[config.mk]
export PLATFORM = asap7
export DESIGN_NAME = ahb_lite_sram_slave_flat
export DESIGN_NICKNAME = d
export VERILOG_FILES = /design/src/rtl/ahb_lite_sram_slave_if.sv /design/src/rtl/ahb_lite_sram_slave.sv /design/src/flat_wrapper.sv
export SDC_FILE = /design/constraint.sdc
export NUM_CORES = 1
export LEC_CHECK = 0
export BUFFER_PORTS_ARGS = -buffer_cell BUFx2_ASAP7_75t_R
export CAP_MARGIN = 20
export CORE_MARGIN = 3
export CORE_UTILIZATION = 40
export CORNER = TC
export CTS_CLUSTER_SIZE = 30
export DETAILED_ROUTE_END_ITERATION = 10
export PLACE_DENSITY = 0.81
export SLEW_MARGIN = 20
export SYNTH_ARGS = -nofsm -noshare
export SYNTH_HDL_FRONTEND = slang
export SYNTH_SLANG_ARGS = --single-unit
[constraint.sdc]
# times in ps, capacitances in fF
create_clock -name HCLK -period 420 [get_ports HCLK]
set_input_delay 42 -clock HCLK [delete_from_list [all_inputs] [get_ports HCLK]]
set_output_delay 42 -clock HCLK [all_outputs]
set_load 5 [all_outputs]
[src/rtl/ahb_lite_sram_slave_if.sv]
// AHB-Lite signal bundle between one matrix slave port and the SRAM slave.
interface ahb_lite_sram_slave_if;
    logic        HSEL;
    logic [31:0] HADDR;
    logic [1:0]  HTRANS;
    logic        HWRITE;
    logic [2:0]  HSIZE;
    logic [31:0] HWDATA;
    logic        HREADY;
    logic [31:0] HRDATA;
    logic        HREADYOUT;
    logic        HRESP;

    modport slave (
        input  HSEL, HADDR, HTRANS, HWRITE, HSIZE, HWDATA, HREADY,
        output HRDATA, HREADYOUT, HRESP
    );

    modport master (
        output HSEL, HADDR, HTRANS, HWRITE, HSIZE, HWDATA, HREADY,
        input  HRDATA, HREADYOUT, HRESP
    );
endinterface

[src/rtl/ahb_lite_sram_slave.sv]
// AHB-Lite slave front-end for a single-port synchronous SRAM with 1-cycle read latency,
// byte/half/word access, two-cycle ERROR response and programmable read wait states.
module ahb_lite_sram_slave #(
    parameter int ADDR_WIDTH  = 14,
    parameter int WAIT_STATES = 0
) (
    input  logic                  HCLK,
    input  logic                  HRESETn,
    ahb_lite_sram_slave_if.slave  ahb,
    output logic                  sram_cs,
    output logic                  sram_we,
    output logic [3:0]            sram_be,
    output logic [ADDR_WIDTH-1:0] sram_addr,
    output logic [31:0]           sram_wdata,
    input  logic [31:0]           sram_rdata
);
    typedef enum logic [2:0] {
        S_IDLE     = 3'd0,
        S_WR       = 3'd1,
        S_RD       = 3'd2,
        S_RD_DEFER = 3'd3,
        S_ERR1     = 3'd4,
        S_ERR2     = 3'd5
    } state_e;

    localparam logic [3:0] WAIT_LIM = 4'(WAIT_STATES);

    function automatic logic size_err(input logic [2:0] size, input logic [1:0] lsb);
        size_err = (size > 3'd2) || ((size == 3'd1) && lsb[0]) || ((size == 3'd2) && (lsb != 2'd0));
    endfunction

    function automatic logic [3:0] lane_mask(input logic [2:0] size, input logic [1:0] lsb);
        case (size)
            3'd0:    lane_mask = 4'b0001 << lsb;
            3'd1:    lane_mask = lsb[1] ? 4'b1100 : 4'b0011;
            default: lane_mask = 4'b1111;
        endcase
    endfunction

    state_e                  state_q, state_d, ap_state_s;
    logic [ADDR_WIDTH-1:0]   addr_q, addr_d, haddr_word_s, addr_s;
    logic [3:0]              be_q, be_d, be_s;
    logic [3:0]              cnt_q, cnt_d;
    logic                    accept_s, err_s, rd_issue_s;
    logic                    hreadyout_s, hresp_s, cs_s, we_s;
    logic [31:0]             hrdata_s, wdata_s;
    logic                    unused_s;

    // Gating with HRESETn keeps the combinational read issue quiet while reset is held.
    assign accept_s     = ahb.HSEL & ahb.HTRANS[1] & ahb.HREADY & HRESETn;
    assign err_s        = size_err(ahb.HSIZE, ahb.HADDR[1:0]);
    assign haddr_word_s = ahb.HADDR[ADDR_WIDTH+1:2];
    assign rd_issue_s   = accept_s & ~err_s & ~ahb.HWRITE;
    assign ap_state_s   = !accept_s ? S_IDLE : (err_s ? S_ERR1 : (ahb.HWRITE ? S_WR : S_RD));
    assign unused_s     = ^{ahb.HADDR[31:ADDR_WIDTH+2], ahb.HTRANS[0]};

    // State, latched address/byte lanes and wait counter.
    always_ff @(posedge HCLK or negedge HRESETn) begin
        if (!HRESETn) begin
            state_q <= S_IDLE;
            addr_q  <= '0;
            be_q    <= 4'h0;
            cnt_q   <= 4'h0;
        end else begin
            state_q <= state_d;
            addr_q  <= addr_d;
            be_q    <= be_d;
            cnt_q   <= cnt_d;
        end
    end

    // Next state and bus/SRAM outputs.
    always_comb begin
        state_d     = state_q;
        addr_d      = addr_q;
        be_d        = be_q;
        cnt_d       = cnt_q;
        hreadyout_s = 1'b1;
        hresp_s     = 1'b0;
        hrdata_s    = 32'h0;
        cs_s        = 1'b0;
        we_s        = 1'b0;
        be_s        = 4'h0;
        addr_s      = addr_q;
        wdata_s     = 32'h0;
        case (state_q)
            S_IDLE, S_ERR2: begin
                hresp_s = (state_q == S_ERR2);
                state_d = ap_state_s;
                cnt_d   = 4'h0;
                addr_d  = accept_s ? haddr_word_s : addr_q;
                be_d    = accept_s ? lane_mask(ahb.HSIZE, ahb.HADDR[1:0]) : be_q;
                cs_s    = rd_issue_s;
                addr_s  = rd_issue_s ? haddr_word_s : addr_q;
            end
            S_WR: begin
                cs_s    = 1'b1;
                we_s    = 1'b1;
                be_s    = be_q;
                wdata_s = ahb.HWDATA;
                cnt_d   = 4'h0;
                addr_d  = accept_s ? haddr_word_s : addr_q;
                be_d    = accept_s ? lane_mask(ahb.HSIZE, ahb.HADDR[1:0]) : be_q;
                // A read right behind a write must wait: the port is busy with the write now.
                if (!accept_s) begin
                    state_d = S_IDLE;
                end else if (err_s) begin
                    state_d = S_ERR1;
                end else begin
                    state_d = ahb.HWRITE ? S_WR : S_RD_DEFER;
                end
            end
            S_RD_DEFER: begin
                hreadyout_s = 1'b0;
                cs_s        = 1'b1;
                cnt_d       = 4'h0;
                state_d     = S_RD;
            end
            S_RD: begin
                hrdata_s = sram_rdata;
                if (cnt_q != WAIT_LIM) begin
                    hreadyout_s = 1'b0;
                    cs_s        = 1'b1;
                    cnt_d       = cnt_q + 4'd1;
                end else begin
                    state_d = ap_state_s;
                    cnt_d   = 4'h0;
                    addr_d  = accept_s ? haddr_word_s : addr_q;
                    be_d    = accept_s ? lane_mask(ahb.HSIZE, ahb.HADDR[1:0]) : be_q;
                    cs_s    = rd_issue_s;
                    addr_s  = rd_issue_s ? haddr_word_s : addr_q;
                end
            end
            S_ERR1: begin
                hreadyout_s = 1'b0;
                hresp_s     = 1'b1;
                state_d     = S_ERR2;
            end
            default: begin
                state_d = S_IDLE;
            end
        endcase
    end

    assign ahb.HREADYOUT = hreadyout_s;
    assign ahb.HRESP     = hresp_s;
    assign ahb.HRDATA    = hrdata_s;
    assign sram_cs       = cs_s;
    assign sram_we       = we_s;
    assign sram_be       = be_s;
    assign sram_addr     = addr_s;
    assign sram_wdata    = wdata_s;
endmodule

[src/flat_wrapper.sv]
// flat-port wrapper written by rule: the top's interface ports become plain ports
module ahb_lite_sram_slave_flat 
#(
    parameter int ADDR_WIDTH  = 14,
    parameter int WAIT_STATES = 0
)
  (HCLK, HRESETn, sram_cs, sram_we, sram_be, sram_addr, sram_wdata, sram_rdata, ahb_HSEL, ahb_HADDR, ahb_HTRANS, ahb_HWRITE, ahb_HSIZE, ahb_HWDATA, ahb_HREADY, ahb_HRDATA, ahb_HREADYOUT, ahb_HRESP);
  ahb_lite_sram_slave_if ahb_i ();
  input  logic HCLK;
  input  logic HRESETn;
  output logic sram_cs;
  output logic sram_we;
  output logic [3:0] sram_be;
  output logic [ADDR_WIDTH-1:0] sram_addr;
  output logic [31:0] sram_wdata;
  input  logic [31:0] sram_rdata;
  input wire logic [$bits(ahb_i.HSEL)-1:0] ahb_HSEL;
  input wire logic [$bits(ahb_i.HADDR)-1:0] ahb_HADDR;
  input wire logic [$bits(ahb_i.HTRANS)-1:0] ahb_HTRANS;
  input wire logic [$bits(ahb_i.HWRITE)-1:0] ahb_HWRITE;
  input wire logic [$bits(ahb_i.HSIZE)-1:0] ahb_HSIZE;
  input wire logic [$bits(ahb_i.HWDATA)-1:0] ahb_HWDATA;
  input wire logic [$bits(ahb_i.HREADY)-1:0] ahb_HREADY;
  output wire logic [$bits(ahb_i.HRDATA)-1:0] ahb_HRDATA;
  output wire logic [$bits(ahb_i.HREADYOUT)-1:0] ahb_HREADYOUT;
  output wire logic [$bits(ahb_i.HRESP)-1:0] ahb_HRESP;
  assign ahb_i.HSEL = ahb_HSEL;
  assign ahb_i.HADDR = ahb_HADDR;
  assign ahb_i.HTRANS = ahb_HTRANS;
  assign ahb_i.HWRITE = ahb_HWRITE;
  assign ahb_i.HSIZE = ahb_HSIZE;
  assign ahb_i.HWDATA = ahb_HWDATA;
  assign ahb_i.HREADY = ahb_HREADY;
  assign ahb_HRDATA = ahb_i.HRDATA;
  assign ahb_HREADYOUT = ahb_i.HREADYOUT;
  assign ahb_HRESP = ahb_i.HRESP;
  ahb_lite_sram_slave #(.ADDR_WIDTH(ADDR_WIDTH), .WAIT_STATES(WAIT_STATES)) u_core (.HCLK(HCLK), .HRESETn(HRESETn), .ahb(ahb_i), .sram_cs(sram_cs), .sram_we(sram_we), .sram_be(sram_be), .sram_addr(sram_addr), .sram_wdata(sram_wdata), .sram_rdata(sram_rdata));
endmodule
==> impl_results.md, run 1 <==
* Run status: completed
* Detailed Place HPWL at 1070 um
* Ratio of cells with drive above 1 in the final layout at 0.651
* Die Footprint at 210 um^2
* Mapped cell area at 28.9 um^2
* Worst setup SP type: flop
* Buffer count from post-CTS setup fixing at 0
* Fin worst setup slack at 19.5 ps
* TritonCTS clock tree: done
* M3 layer usage reported by global route at 0.105
* Busiest layer in global routing: M2
* Net count reported at finish at 528
* Category of the critical setup timing path: reg -> out
* Routed length per placed instance at 2.45 um
* Share of power burned in registers at 0.259
* Critical path, cell by cell: INVx1 -> OR3x1 -> INVx2 -> AND2x2 -> BUFx2
* Number of routed nets with antenna violations at 0
* Maximum net fanout on the critical path at 34
* Total clock sinks at 25
* Required time of the worst setup path at 378 ps
* Number of primary I/O pins at 192
* Leakage component of the power at 0.0401 uW
* Overall fraction of global-route tracks in use at 0.0649
* Fin crit share at 0.954
* M2 track utilization from global routing at 0.109
* Number of buffers added on ports at 174
* Via count normalized by instance count at 5.90
* Timing-limited maximum frequency at 2.50 GHz
* Critical path arrival at 359 ps
* Minimum clock period at 401 ps
* Placed Instance Area at 43.1 um^2
* Worst hold slack after final layout at 4.14 ps
* Start of the worst register-to-register path: u_core.state_q[0]
* Clk pin slew, worst setup/hold paths at 42 ps
* CTS max path bufs at 2
* GR M4 Demand/Resource at 0.0559
* Core area at 68.2 um^2
* Power density relative to cell area at 10300 nW/um^2
* Most frequent cells in the layout: BUFx2_ASAP7_75t_R (178), AND2x2_ASAP7_75t_R (67), AO21x1_ASAP7_75t_R (26)
* Number of cells produced by synthesis at 231
* Filler Cells Inserted at 437
* Startpoint of the worst hold path: ahb_HADDR[13]
* Share of the core filled with cells in the final layout at 0.636
* First-pass detailed-route iteration total at 4
* Die outline height at 14.5 um
* Count of hold buffers inserted by post-cts repair at 0
* Resized Gates After CTS at 0
* Final Max Slew Viols at 0
* Final Instance Area at 43.4 um^2
* Max cap viols at 0
* Std cell rows at 30
* Combinational power share at 0.674
* Latest clock arrival within the worst-skew pair at 50 ps
* DRT iter0 DRCs at 54
* Total CTS buffers at 3
* Largest net degree at the start of global routing at 35
* Number of distinct library cells after synthesis at 30
* GPL Wtd Cong at 0.555
* Register area share after synthesis at 0.328
* Mean cell area of the mapped netlist at 0.125 um^2
* Worst relative slew slack at 0.568
* Number of endpoints with negative hold slack in the final report at 0
* Global-route wire length before repair at 1670 um
* Number of synthesis warnings at 1
* Path category of the worst min-delay check: in -> reg
* Worst setup path startpoint: u_core.state_q[1]
* Internal power consumption at 228 uW
* Crit path max-delay family: buffers and inverters
* Pre-CTS worst setup slack at 82.2 ps
* Final setup violation count at 0
* Die extent in x at 14.5 um
* Maximum vdd drop at 2350 uV
* Sum of buffers and inverters on the critical path at 3
* Kind of capture point of the worst setup path: primary output
* Overflow after GRT at 0
* Total of flip-flops plus latches after synthesis at 25
* RSZ-0062 raised after global routing: false
* Clock Root Buffer: BUFx2_ASAP7_75t_R
* CP max stage delay at 86 ps
* Effective utilization at floorplan at 0.423
* Maximum clock skew at final layout at 5.80 ps
* Via count of the first global-routing pass at 2707
* Slew of the pin with the lowest slew margin at 138 ps
* Aggregate routed wire length at 1180 um
* Residual DRC count at 0
* Most common library cell in the layout ignoring fill and taps: BUFx2_ASAP7_75t_R
* Switching power at 221 uW
* Vias post-DR at 2837
* Relative contribution of the clock network to total power at 0.067
* N_diodes at 0
* Crit path max-delay cell type: DFFASRHQNx1_ASAP7_75t_R
* Switching portion of total power at 0.493
* Setup TNS after final layout at 0 ps
* Synth-to-layout area growth at 50.4%
* Total number of H-tree levels at 1
==> layout make-up <==
type,count,area (um^2),share of cell area
timing repair buffer,178,13.0,0.300
tie,25,1.09,0.0252
sequential,25,9.48,0.218
tap,60,1.75,0.0403
multi-input combinational,176,17.2,0.395
inverter,13,0.598,0.0138
clock buffer,4,0.292,0.00672
==> sequential cells by signal, indices dropped and copies added (netlist names) <==
name / flops
u_core.addr_q: 14
u_core.be_q: 4
u_core.cnt_q: 4
u_core.state_q: 3
==> synth_stat cells (all sizes together) <==
cell,number,area share
OR4,1,0.0035
AO22,2,0.0096
DFFASRHQN,25,0.33
AO21,36,0.11
OA221,1,0.0081
INV,13,0.021
OR3,4,0.012
BUF,16,0.055
XNOR2,1,0.0061
AND5,1,0.010
AOI21,21,0.085
AND3,3,0.0091
OAI21,1,0.0040
AND4,2,0.0071
TIEHI,1,0.0015
OAI22,1,0.0051
AND2,68,0.21
OA21,2,0.0071
OR2,1,0.0030
NOR2,23,0.070
NOR3,1,0.0056
OA211,6,0.024
NAND2,1,0.0030
==> final timing paths <==
path                                endpoint  slack, ps  cells after the start
setup / recovery               sram_wdata[4]         19                      5
hold / removal             u_core.addr_q[11]          4                      2
setup reg to reg              u_core.be_q[1]         92                      4
hold reg to reg               u_core.be_q[3]         57                      1
max in group asynchronous  u_core.addr_q[10]        381                      2
min in group asynchronous   u_core.addr_q[8]         10                      2
==> power by group through the flow <==
stage / registers (uW) / logic [uW] / clock network [uW]
floorplan: 113 / 238 / 0
global placement: 118 / 306 / 0
detailed placement: 119 / 307 / 0
CTS: 116 / 308 / 30.7
global route: 118 / 318 / 32.5
finish: 116 / 303 / 30.1
==> cells by family (layout without fill, tap and decap cells) <==
kind of cell	after synthesis	count (layout)	share of synthesized area
AO/OA/AOI/OAI	70	70	0.257
XOR/XNOR	1	1	0.00606
buffers and inverters	29	195	0.0758
flip-flops	25	25	0.328
other	1	25	0.00152
AND/OR/NAND/NOR	105	105	0.331
==> routing by layer <==
| metal | part of all wire | wire length (um) | up-vias |
|---|---|---|---|
| M5 | 0.16 | 186 | 0 |
| M1 | - | - | 1113 |
| M6 | 0 | 0 | 0 |
| M3 | 0.37 | 431 | 243 |
| M4 | 0.18 | 211 | 101 |
| M7 | 0 | 0 | - |
| M2 | 0.30 | 350 | 1380 |
==> metrics by stage <==
step,power (uW),cells
4_1_cts,455,481
2_1_floorplan,351,255
3_3_place_gp,424,477
6_report,449,481
5_1_grt,469,481
3_5_place_dp,426,477
Power figures use the tool's default switching activity.
==> run 2: changes to the inputs <==
--- a/config.mk
+++ b/config.mk
@@ -5,14 +5,16 @@
 export SDC_FILE = /design/constraint.sdc
 export NUM_CORES = 1
 export LEC_CHECK = 0
+export ABC_AREA = 1
 export BUFFER_PORTS_ARGS = -buffer_cell BUFx2_ASAP7_75t_R
 export CAP_MARGIN = 20
 export CORE_MARGIN = 3
 export CORE_UTILIZATION = 40
 export CORNER = TC
+export CTS_BUF_LIST = BUFx2_ASAP7_75t_R
 export CTS_CLUSTER_SIZE = 30
 export DETAILED_ROUTE_END_ITERATION = 10
-export PLACE_DENSITY = 0.81
+export PLACE_DENSITY = 0.76
 export SLEW_MARGIN = 20
 export SYNTH_ARGS = -nofsm -noshare
 export SYNTH_HDL_FRONTEND = slang
==> run 2 against run 1 <==
Sequential share of layout area decreased by 3.1 points. Area after synthesis up 23%. Global-route usage down 0.23 points. Fmax fell by 0.73%. Wire length increased by 8.7%. Largest cell class unchanged. Largest power group unchanged. Highest routed layer unchanged.
==> impl_results.md, run 2 <==
* Ratio of cells with drive above 1 in the final layout at 0.474 (-0.177)
* Synth-to-layout area growth at 42.5%
* Slew of the pin with the lowest slew margin at 154 ps (+15.4 ps)
* Largest net degree at the start of global routing at 36 (+2.9%)
* Total M3 wirelength after detailed routing at 429 um (-0.46%)
* Most frequent cells in the layout: BUFx2_ASAP7_75t_R (178), OAI21x1_ASAP7_75t_R (58), INVx1_ASAP7_75t_R (46)
* First-pass detailed-route iteration total at 3 (-1)
* Leakage component of the power at 0.0431 uW (+7.5%)
* Routed length per placed instance at 2.27 um (-7.3%)
* Std cell rows at 34 (+13%)
* Clock Root Buffer: BUFx2_ASAP7_75t_R
* Simple-Gate Fraction of Synth Area at 0.372 (+0.0410)
* Die outline height at 15.4 um (+6.4%)
* Net count reported at finish at 603 (+14%)
* Top cells by instance count after synthesis: OAI21x1_ASAP7_75t_R (58), INVx1_ASAP7_75t_R (46), AND2x2_ASAP7_75t_R (34), AND3x1_ASAP7_75t_R (33), NAND2x1_ASAP7_75t_R (26)
* Global-route wire length before repair at 1890 um (+13%)
* Asr flop ratio synth at 1.00 (unchanged)
* N_diodes at 0 (unchanged)
* Combinational family with the most area after synthesis: simple AND/OR/NAND/NOR gates
* Critical path arrival at 361 ps (+3 ps)
* Placed Instance Area at 49.7 um^2 (+15%)
* Die Footprint at 238 um^2 (+13%)
* Total of flip-flops plus latches after synthesis at 25 (unchanged)
* CTS max path bufs at 2 (unchanged)
* Category of the critical setup timing path: reg -> out
* Total CTS buffers at 3 (unchanged)
* Residual DRC count at 0 (unchanged)
* Latest clock arrival within the worst-skew pair at 51 ps (about the same)
* Number of endpoints with negative hold slack in the final report at 0 (unchanged)
* Flip-flop count of the largest register after layout at 14 (unchanged)
* Final Max Slew Viols at 0 (unchanged)
* Number of distinct library cells after synthesis at 25 (-17%)
* Biggest area contributors in the synthesized netlist: DFFASRHQNx1_ASAP7_75t_R (27%), OAI21x1_ASAP7_75t_R (19%), AND2x2_ASAP7_75t_R (8.4%), AND3x1_ASAP7_75t_R (8.1%), NAND3x1_ASAP7_75t_R (6.8%)
* Number of synthesis warnings at 1 (unchanged)
* Number of cells produced by synthesis at 303 (+31%)
* Via count normalized by instance count at 5.86 (-0.71%)
* Required time of the worst setup path at 378 ps (about the same)
* Vias post-DR at 3303 (+16%)
* RSZ-0062 raised after global routing: false
* Most common library cell in the layout ignoring fill and taps: BUFx2_ASAP7_75t_R
* Setup TNS after final layout at 0 ps (unchanged)
* Cell with the most instances after synthesis: OAI21x1_ASAP7_75t_R
* Overflow after GRT at 0 (unchanged)
* Number of primary I/O pins at 192 (unchanged)
* Min-Delay Path Depth at 3 (+1)
* Detailed Place HPWL at 1110 um (+4.2%)
* Worst setup SP type: flop
* Mapped cell area at 35.5 um^2 (+23%)
* Total number of H-tree levels at 1 (unchanged)
* Minimum clock period at 403 ps (+2.93 ps)
* Mean cell area of the mapped netlist at 0.117 um^2 (-6.2%)
* Max cap viols at 0 (unchanged)
* Worst relative slew slack at 0.520 (-0.0480)
* Top flop regs: u_core.addr_q (14), u_core.be_q (4), u_core.cnt_q (4)
* Fin crit share at 0.961 (+0.00698)
* Share of the synthesized area in the top cell type at 0.267 (-0.0615)
* M4 wire length at 287 um (+36%)
* Main synth FF type: DFFASRHQNx1_ASAP7_75t_R
* Die extent in x at 15.4 um (+6.4%)
* Adder-cell share of the synthesized area at 0 (unchanged)
* Maximum vdd drop at 2480 uV (+5.4%)
* Timing-limited maximum frequency at 2.48 GHz (-0.73%)
* Routed length on M2 at 441 um (+26%)
* Power density relative to cell area at 9200 nW/um^2 (-11%)
* Number of routed nets with antenna violations at 0 (unchanged)
* Core area at 86.3 um^2 (+26%)
* Via count of the first global-routing pass at 3111 (+15%)
* GPL Wtd Cong at 0.529 (-4.7%)
* Kind of capture point of the worst setup path: primary output
* Compound-cell area share of the yosys netlist at 0.237 (-0.0198)
* Total clock sinks at 25 (unchanged)
* Post-synth top area cell: DFFASRHQNx1_ASAP7_75t_R
* Aggregate routed wire length at 1280 um (+8.7%)
* Overall fraction of global-route tracks in use at 0.0626 (-0.00231)
* Run status: completed
* Resized Gates After CTS at 0 (unchanged)
* Xor-xnor portion of the synthesized cell area at 0 (-0.00606)
* Total power after layout at 466 uW (+3.7%)
* Register with the most flip-flops: u_core.addr_q
* Maximum net fanout on the critical path at 21 (-38%)
* Path category of the worst min-delay check: in -> reg
* Clk pin slew, worst setup/hold paths at 46 ps (+4 ps)
* DRT iter0 DRCs at 54 (unchanged)
* Final setup violation count at 0 (unchanged)
* Worst hold slack after final layout at 1.34 ps (-2.80 ps)
* TritonCTS clock tree: done
* Register area share after synthesis at 0.267 (-0.0615)
* Effective utilization at floorplan at 0.412 (-0.0113)
* Register-to-Register Path Depth at 6 (+2)
* Filler Cells Inserted at 510 (+17%)
* Final Instance Area at 50.6 um^2 (+17%)
* Maximum clock skew at final layout at 5.65 ps (-0.159 ps)
* Number of buffers added on ports at 174 (unchanged)
[run 2: cell types whose count changed after synthesis, moves of 4 or more]
cell                 previous run  this run
AND2x2_ASAP7_75t_R             67        34
AND3x1_ASAP7_75t_R              3        33
AO21x1_ASAP7_75t_R             26         7
AO21x2_ASAP7_75t_R             10         0
AOI21x1_ASAP7_75t_R            21         6
INVx1_ASAP7_75t_R              11        46
NAND2x1_ASAP7_75t_R             1        26
NAND3x1_ASAP7_75t_R             0        15
NOR2x1_ASAP7_75t_R             23        18
OA211x2_ASAP7_75t_R             6         0
OAI21x1_ASAP7_75t_R             1        58
OR3x1_ASAP7_75t_R               4         0
[run 2: cells by family after synthesis]
group,after synthesis
buffers and inverters,70
and+or+nand+nor,133
DFF,25
AOI/OAI and AO/OA,74
other,1
[run 2: repair_timing]
| action | in CTS | in global routing |
|---|---|---|
| endpoints found under the setup margin | 11 | 0 |
| setup buffers | 5 | 0 |
| hold buffers | 0 | 1 |
| hold endpoints to repair | 0 | 1 |
[run 2: final timing paths]
kind	startpoint	endpoint	slack, ps
worst max register to register	u_core.cnt_q[0]	u_core.addr_q[0]	93
worst max-delay path	u_core.cnt_q[0]	sram_cs	17
worst min-delay path	ahb_HADDR[5]	u_core.addr_q[3]	1
max in group asynchronous	HRESETn	u_core.cnt_q[1]	384
worst min register to register	u_core.addr_q[0]	u_core.addr_q[0]	65
min in group asynchronous	HRESETn	u_core.be_q[1]	7
[run 2: stage by stage]
stage	cells	util	setup slack (ps)
global placement	554	0.576	64.2
global route	564	0.587	1.42
CTS	563	0.586	13.6
finish	564	0.587	16.5
floorplan	327	-	130
detailed placement	554	0.576	61.1
[run 2: critical path, cell delays in order, from the launching register on]
cell                     delay (ps)
DFFASRHQNx1_ASAP7_75t_R          84
NAND2x1_ASAP7_75t_R              28
NOR2x1_ASAP7_75t_R               24
NOR2x1_ASAP7_75t_R               25
BUFx3_ASAP7_75t_R                53
INVx1_ASAP7_75t_R                29
NAND2x1_ASAP7_75t_R              16
AO21x1_ASAP7_75t_R               17
BUFx2_ASAP7_75t_R                28
[run 2: where the power goes]
part	internal (uW)	switching (uW)	leakage (uW)
clock network	8.09	22.1	0.000256
logic	114	225	0.0388
registers	88.1	8.74	0.00404
[run 2: area by class of cell]
cell class                      instances  area, um^2  share of cell area
Multi-Input combinational cell        207        21.7               0.428
Timing Repair Buffer                  186        13.9               0.274
Sequential cell                        25        9.48               0.187
Inverter                               49        2.25              0.0444
Tap cell                               68        1.98              0.0392
Tie cell                               25        1.09              0.0216
Clock buffer                            3       0.219             0.00432
Clock inverter                          1      0.0583             0.00115
[run 2: routing by layer]
metal | up-vias | global-route usage | share of wire
M1 | 1323 | - | -
M2 | 1660 | 0.122 | 0.34
M3 | 252 | 0.0909 | 0.33
M4 | 68 | 0.0668 | 0.22
M5 | 0 | 0.0351 | 0.095
M6 | 0 | 0 | 0
M7 | - | 0 | 0
==> run 3: changes to the inputs <==
--- a/config.mk
+++ b/config.mk
@@ -14,7 +14,8 @@
 export CTS_BUF_LIST = BUFx2_ASAP7_75t_R
 export CTS_CLUSTER_SIZE = 30
 export DETAILED_ROUTE_END_ITERATION = 10
-export PLACE_DENSITY = 0.76
+export HOLD_SLACK_MARGIN = 15.0
+export PLACE_DENSITY = 0.82
 export SLEW_MARGIN = 20
 export SYNTH_ARGS = -nofsm -noshare
 export SYNTH_HDL_FRONTEND = slang
==> run 3 against run 2 <==
Combinational power hardly changed. Cell count grew 2.7%. Core utilization is 1.2 points higher. Global-route usage hardly changed. Hold slack better by 20 ps. Design area increased by 2.1%. Largest cell class unchanged.
==> impl_results.md, run 3 (synthesis results as in run 2) <==
* Filler Cells Inserted at 468 (-8.2%)
* Storage cell area at 9.48 um^2 (unchanged)
* Top flop regs: u_core.addr_q (14), u_core.be_q (4), u_core.cnt_q (4)
* Register-to-Register Path Depth at 6 (unchanged)
* Final setup violation count at 0 (unchanged)
* Path category of the worst min-delay check: in -> reg
* Register with the most flip-flops: u_core.addr_q
* Vias post-DR at 3379 (+2.3%)
* Power density relative to cell area at 8990 nW/um^2 (-2.2%)
* Residual DRC count at 0 (unchanged)
* Timing-limited maximum frequency at 2.51 GHz (+1.4%)
* Routed length per placed instance at 2.21 um (-2.5%)
* Hold path endpoint: u_core.addr_q[5]
* Number of buffers added on ports at 174 (unchanged)
* Busiest layer in global routing: M2
* Worst setup path startpoint: u_core.state_q[1]
* Worst relative slew slack at 0.379 (-0.141)
* Slew of the pin with the lowest slew margin at 199 ps (+45.0 ps)
* Number of endpoints with negative hold slack in the final report at 0 (unchanged)
* Core area at 86.3 um^2 (unchanged)
* Die outline height at 15.4 um (unchanged)
* Required time of the worst setup path at 378 ps (about the same)
* Resized Gates After CTS at 0 (unchanged)
* Maximum clock skew at final layout at 4.40 ps (-1.25 ps)
* Maximum net fanout on the critical path at 14 (-33%)
* M3 layer usage reported by global route at 0.0979 (+0.00699)
* Number of routed nets with antenna violations at 0 (unchanged)
* Critical path arrival at 356 ps (-6 ps)
* Clk pin slew, worst setup/hold paths at 42 ps (-4 ps)
* Run status: completed
* Overflow after GRT at 0 (unchanged)
* Die Footprint at 238 um^2 (unchanged)
* Total number of H-tree levels at 1 (unchanged)
* Start of the worst register-to-register path: u_core.cnt_q[0]
* CTS max path bufs at 2 (unchanged)
* Detailed Place HPWL at 1110 um (-0.50%)
* Maximum vdd drop at 2470 uV (-0.38%)
* Effective utilization at floorplan at 0.412 (unchanged)
* Flip-flop count of the largest register after layout at 14 (unchanged)
* Net count reported at finish at 618 (+2.5%)
* Std cell rows at 34 (unchanged)
* Most frequent cells in the layout: BUFx2_ASAP7_75t_R (194), OAI21x1_ASAP7_75t_R (58), INVx1_ASAP7_75t_R (46)
* Final Max Slew Viols at 0 (unchanged)
* RSZ-0062 raised after global routing: false
* Startpoint of the worst hold path: ahb_HADDR[7]
* Latest clock arrival within the worst-skew pair at 50 ps (-2 ps)
* Max cap viols at 0 (unchanged)
* Total clock sinks at 25 (unchanged)
* M2 track utilization from global routing at 0.125 (+0.00242)
* Worst setup SP type: flop
* Global-route wire length before repair at 1900 um (+0.74%)
* Die extent in x at 15.4 um (unchanged)
* Via count of the first global-routing pass at 3099 (-0.39%)
* TritonCTS clock tree: done
* Capture point of the worst reg-to-reg path: u_core.addr_q[7]
* First-pass detailed-route iteration total at 3 (unchanged)
* GR M4 Demand/Resource at 0.0538 (-0.0129)
* Most common library cell in the layout ignoring fill and taps: BUFx2_ASAP7_75t_R
* Total power after layout at 465 uW (-0.22%)
* Total CTS buffers at 3 (unchanged)
* Fin crit share at 0.947 (-0.0137)
* Category of the critical setup timing path: reg -> out
* Largest net degree at the start of global routing at 35 (-2.8%)
* Area of the multi-input gates at 21.7 um^2 (unchanged)
* GPL Wtd Cong at 0.520 (-1.7%)
* Worst hold slack after final layout at 20.9 ps (+19.5 ps)
* Register-to-register setup slack at 95 ps (+2 ps)
* Setup TNS after final layout at 0 ps (unchanged)
* Kind of capture point of the worst setup path: primary output
* Ratio of cells with drive above 1 in the final layout at 0.489 (+0.0154)
* Leakage component of the power at 0.0441 uW (+2.3%)
* Synth-to-layout area growth at 45.5%
* Number of primary I/O pins at 192 (unchanged)
* Minimum clock period at 398 ps (-5.75 ps)
* DRT iter0 DRCs at 70 (+30%)
* Overall fraction of global-route tracks in use at 0.0625 (-0.0000962)
* N_diodes at 0 (unchanged)
* Clock Root Buffer: BUFx2_ASAP7_75t_R
* Min-Delay Path Depth at 4 (+1)
* Aggregate routed wire length at 1280 um (about the same)
* Via count normalized by instance count at 5.84 (-0.35%)
-- run 3: metal layers --
layer | up-vias | routed length, um
M1 | 1353 | -
M2 | 1701 | 446
M3 | 253 | 469
M4 | 72 | 236
M5 | 0 | 130
M6 | 0 | 0
M7 | - | 0
-- run 3: final cells by class --
type / instances / share of cell area
clock buffers: 4 / 0.00564
inverters: 49 / 0.0435
multi-input cells: 207 / 0.419
flip-flops and latches: 25 / 0.183
well taps: 68 / 0.0384
tie cells: 25 / 0.0212
repair buffers: 201 / 0.289
-- run 3: metrics by stage --
step / std cells / setup slack, ps / util / cell area [um^2]
after floorplan: 327 / 130 / - / 36.6
after global placement: 554 / 65.1 / 0.576 / 49.7
after detailed placement: 554 / 61.1 / 0.576 / 49.7
after CTS: 578 / 4.78 / 0.598 / 51.6
after global routing: 579 / 5.37 / 0.599 / 51.7
final: 579 / 22.3 / 0.599 / 51.7
-- run 3: repair_timing --
| item | in CTS | in global routing |
|---|---|---|
| hold buffers | 16 | 0 |
| pin swaps | 0 | 0 |
| cloned | 0 | 0 |
| endpoints found under the setup margin | 10 | 25 |
| hold endpoints to repair | 40 | 0 |
| setup buffers | 4 | 1 |
-- run 3: where the power goes --
group          total [uW]  internal, uW  switching, uW  leakage, uW
registers            97.1          88.2           8.98      0.00404
logic                 337           111            225       0.0398
clock network        31.0          9.77           21.2     0.000273
-- run 3: worst max path at each step --
stage                               end  slack [ps]  depth (start not counted)
after floorplan           sram_addr[11]         130                          8
after global placement     sram_addr[5]          65                          7
after detailed placement   sram_addr[4]          61                          7
after CTS                  sram_addr[4]           5                          7
after global routing       sram_addr[5]           5                          7
final                      sram_addr[4]          22                          7
-- run 3: worst max-delay path, stage by stage, from the launching register on --
cell                     delay (ps)
DFFASRHQNx1_ASAP7_75t_R          84
INVx4_ASAP7_75t_R                22
OAI21x1_ASAP7_75t_R              28
NAND2x2_ASAP7_75t_R              34
NOR2x2_ASAP7_75t_R               49
NAND3x1_ASAP7_75t_R              40
NAND2x1_ASAP7_75t_R              13
BUFx2_ASAP7_75t_R                29
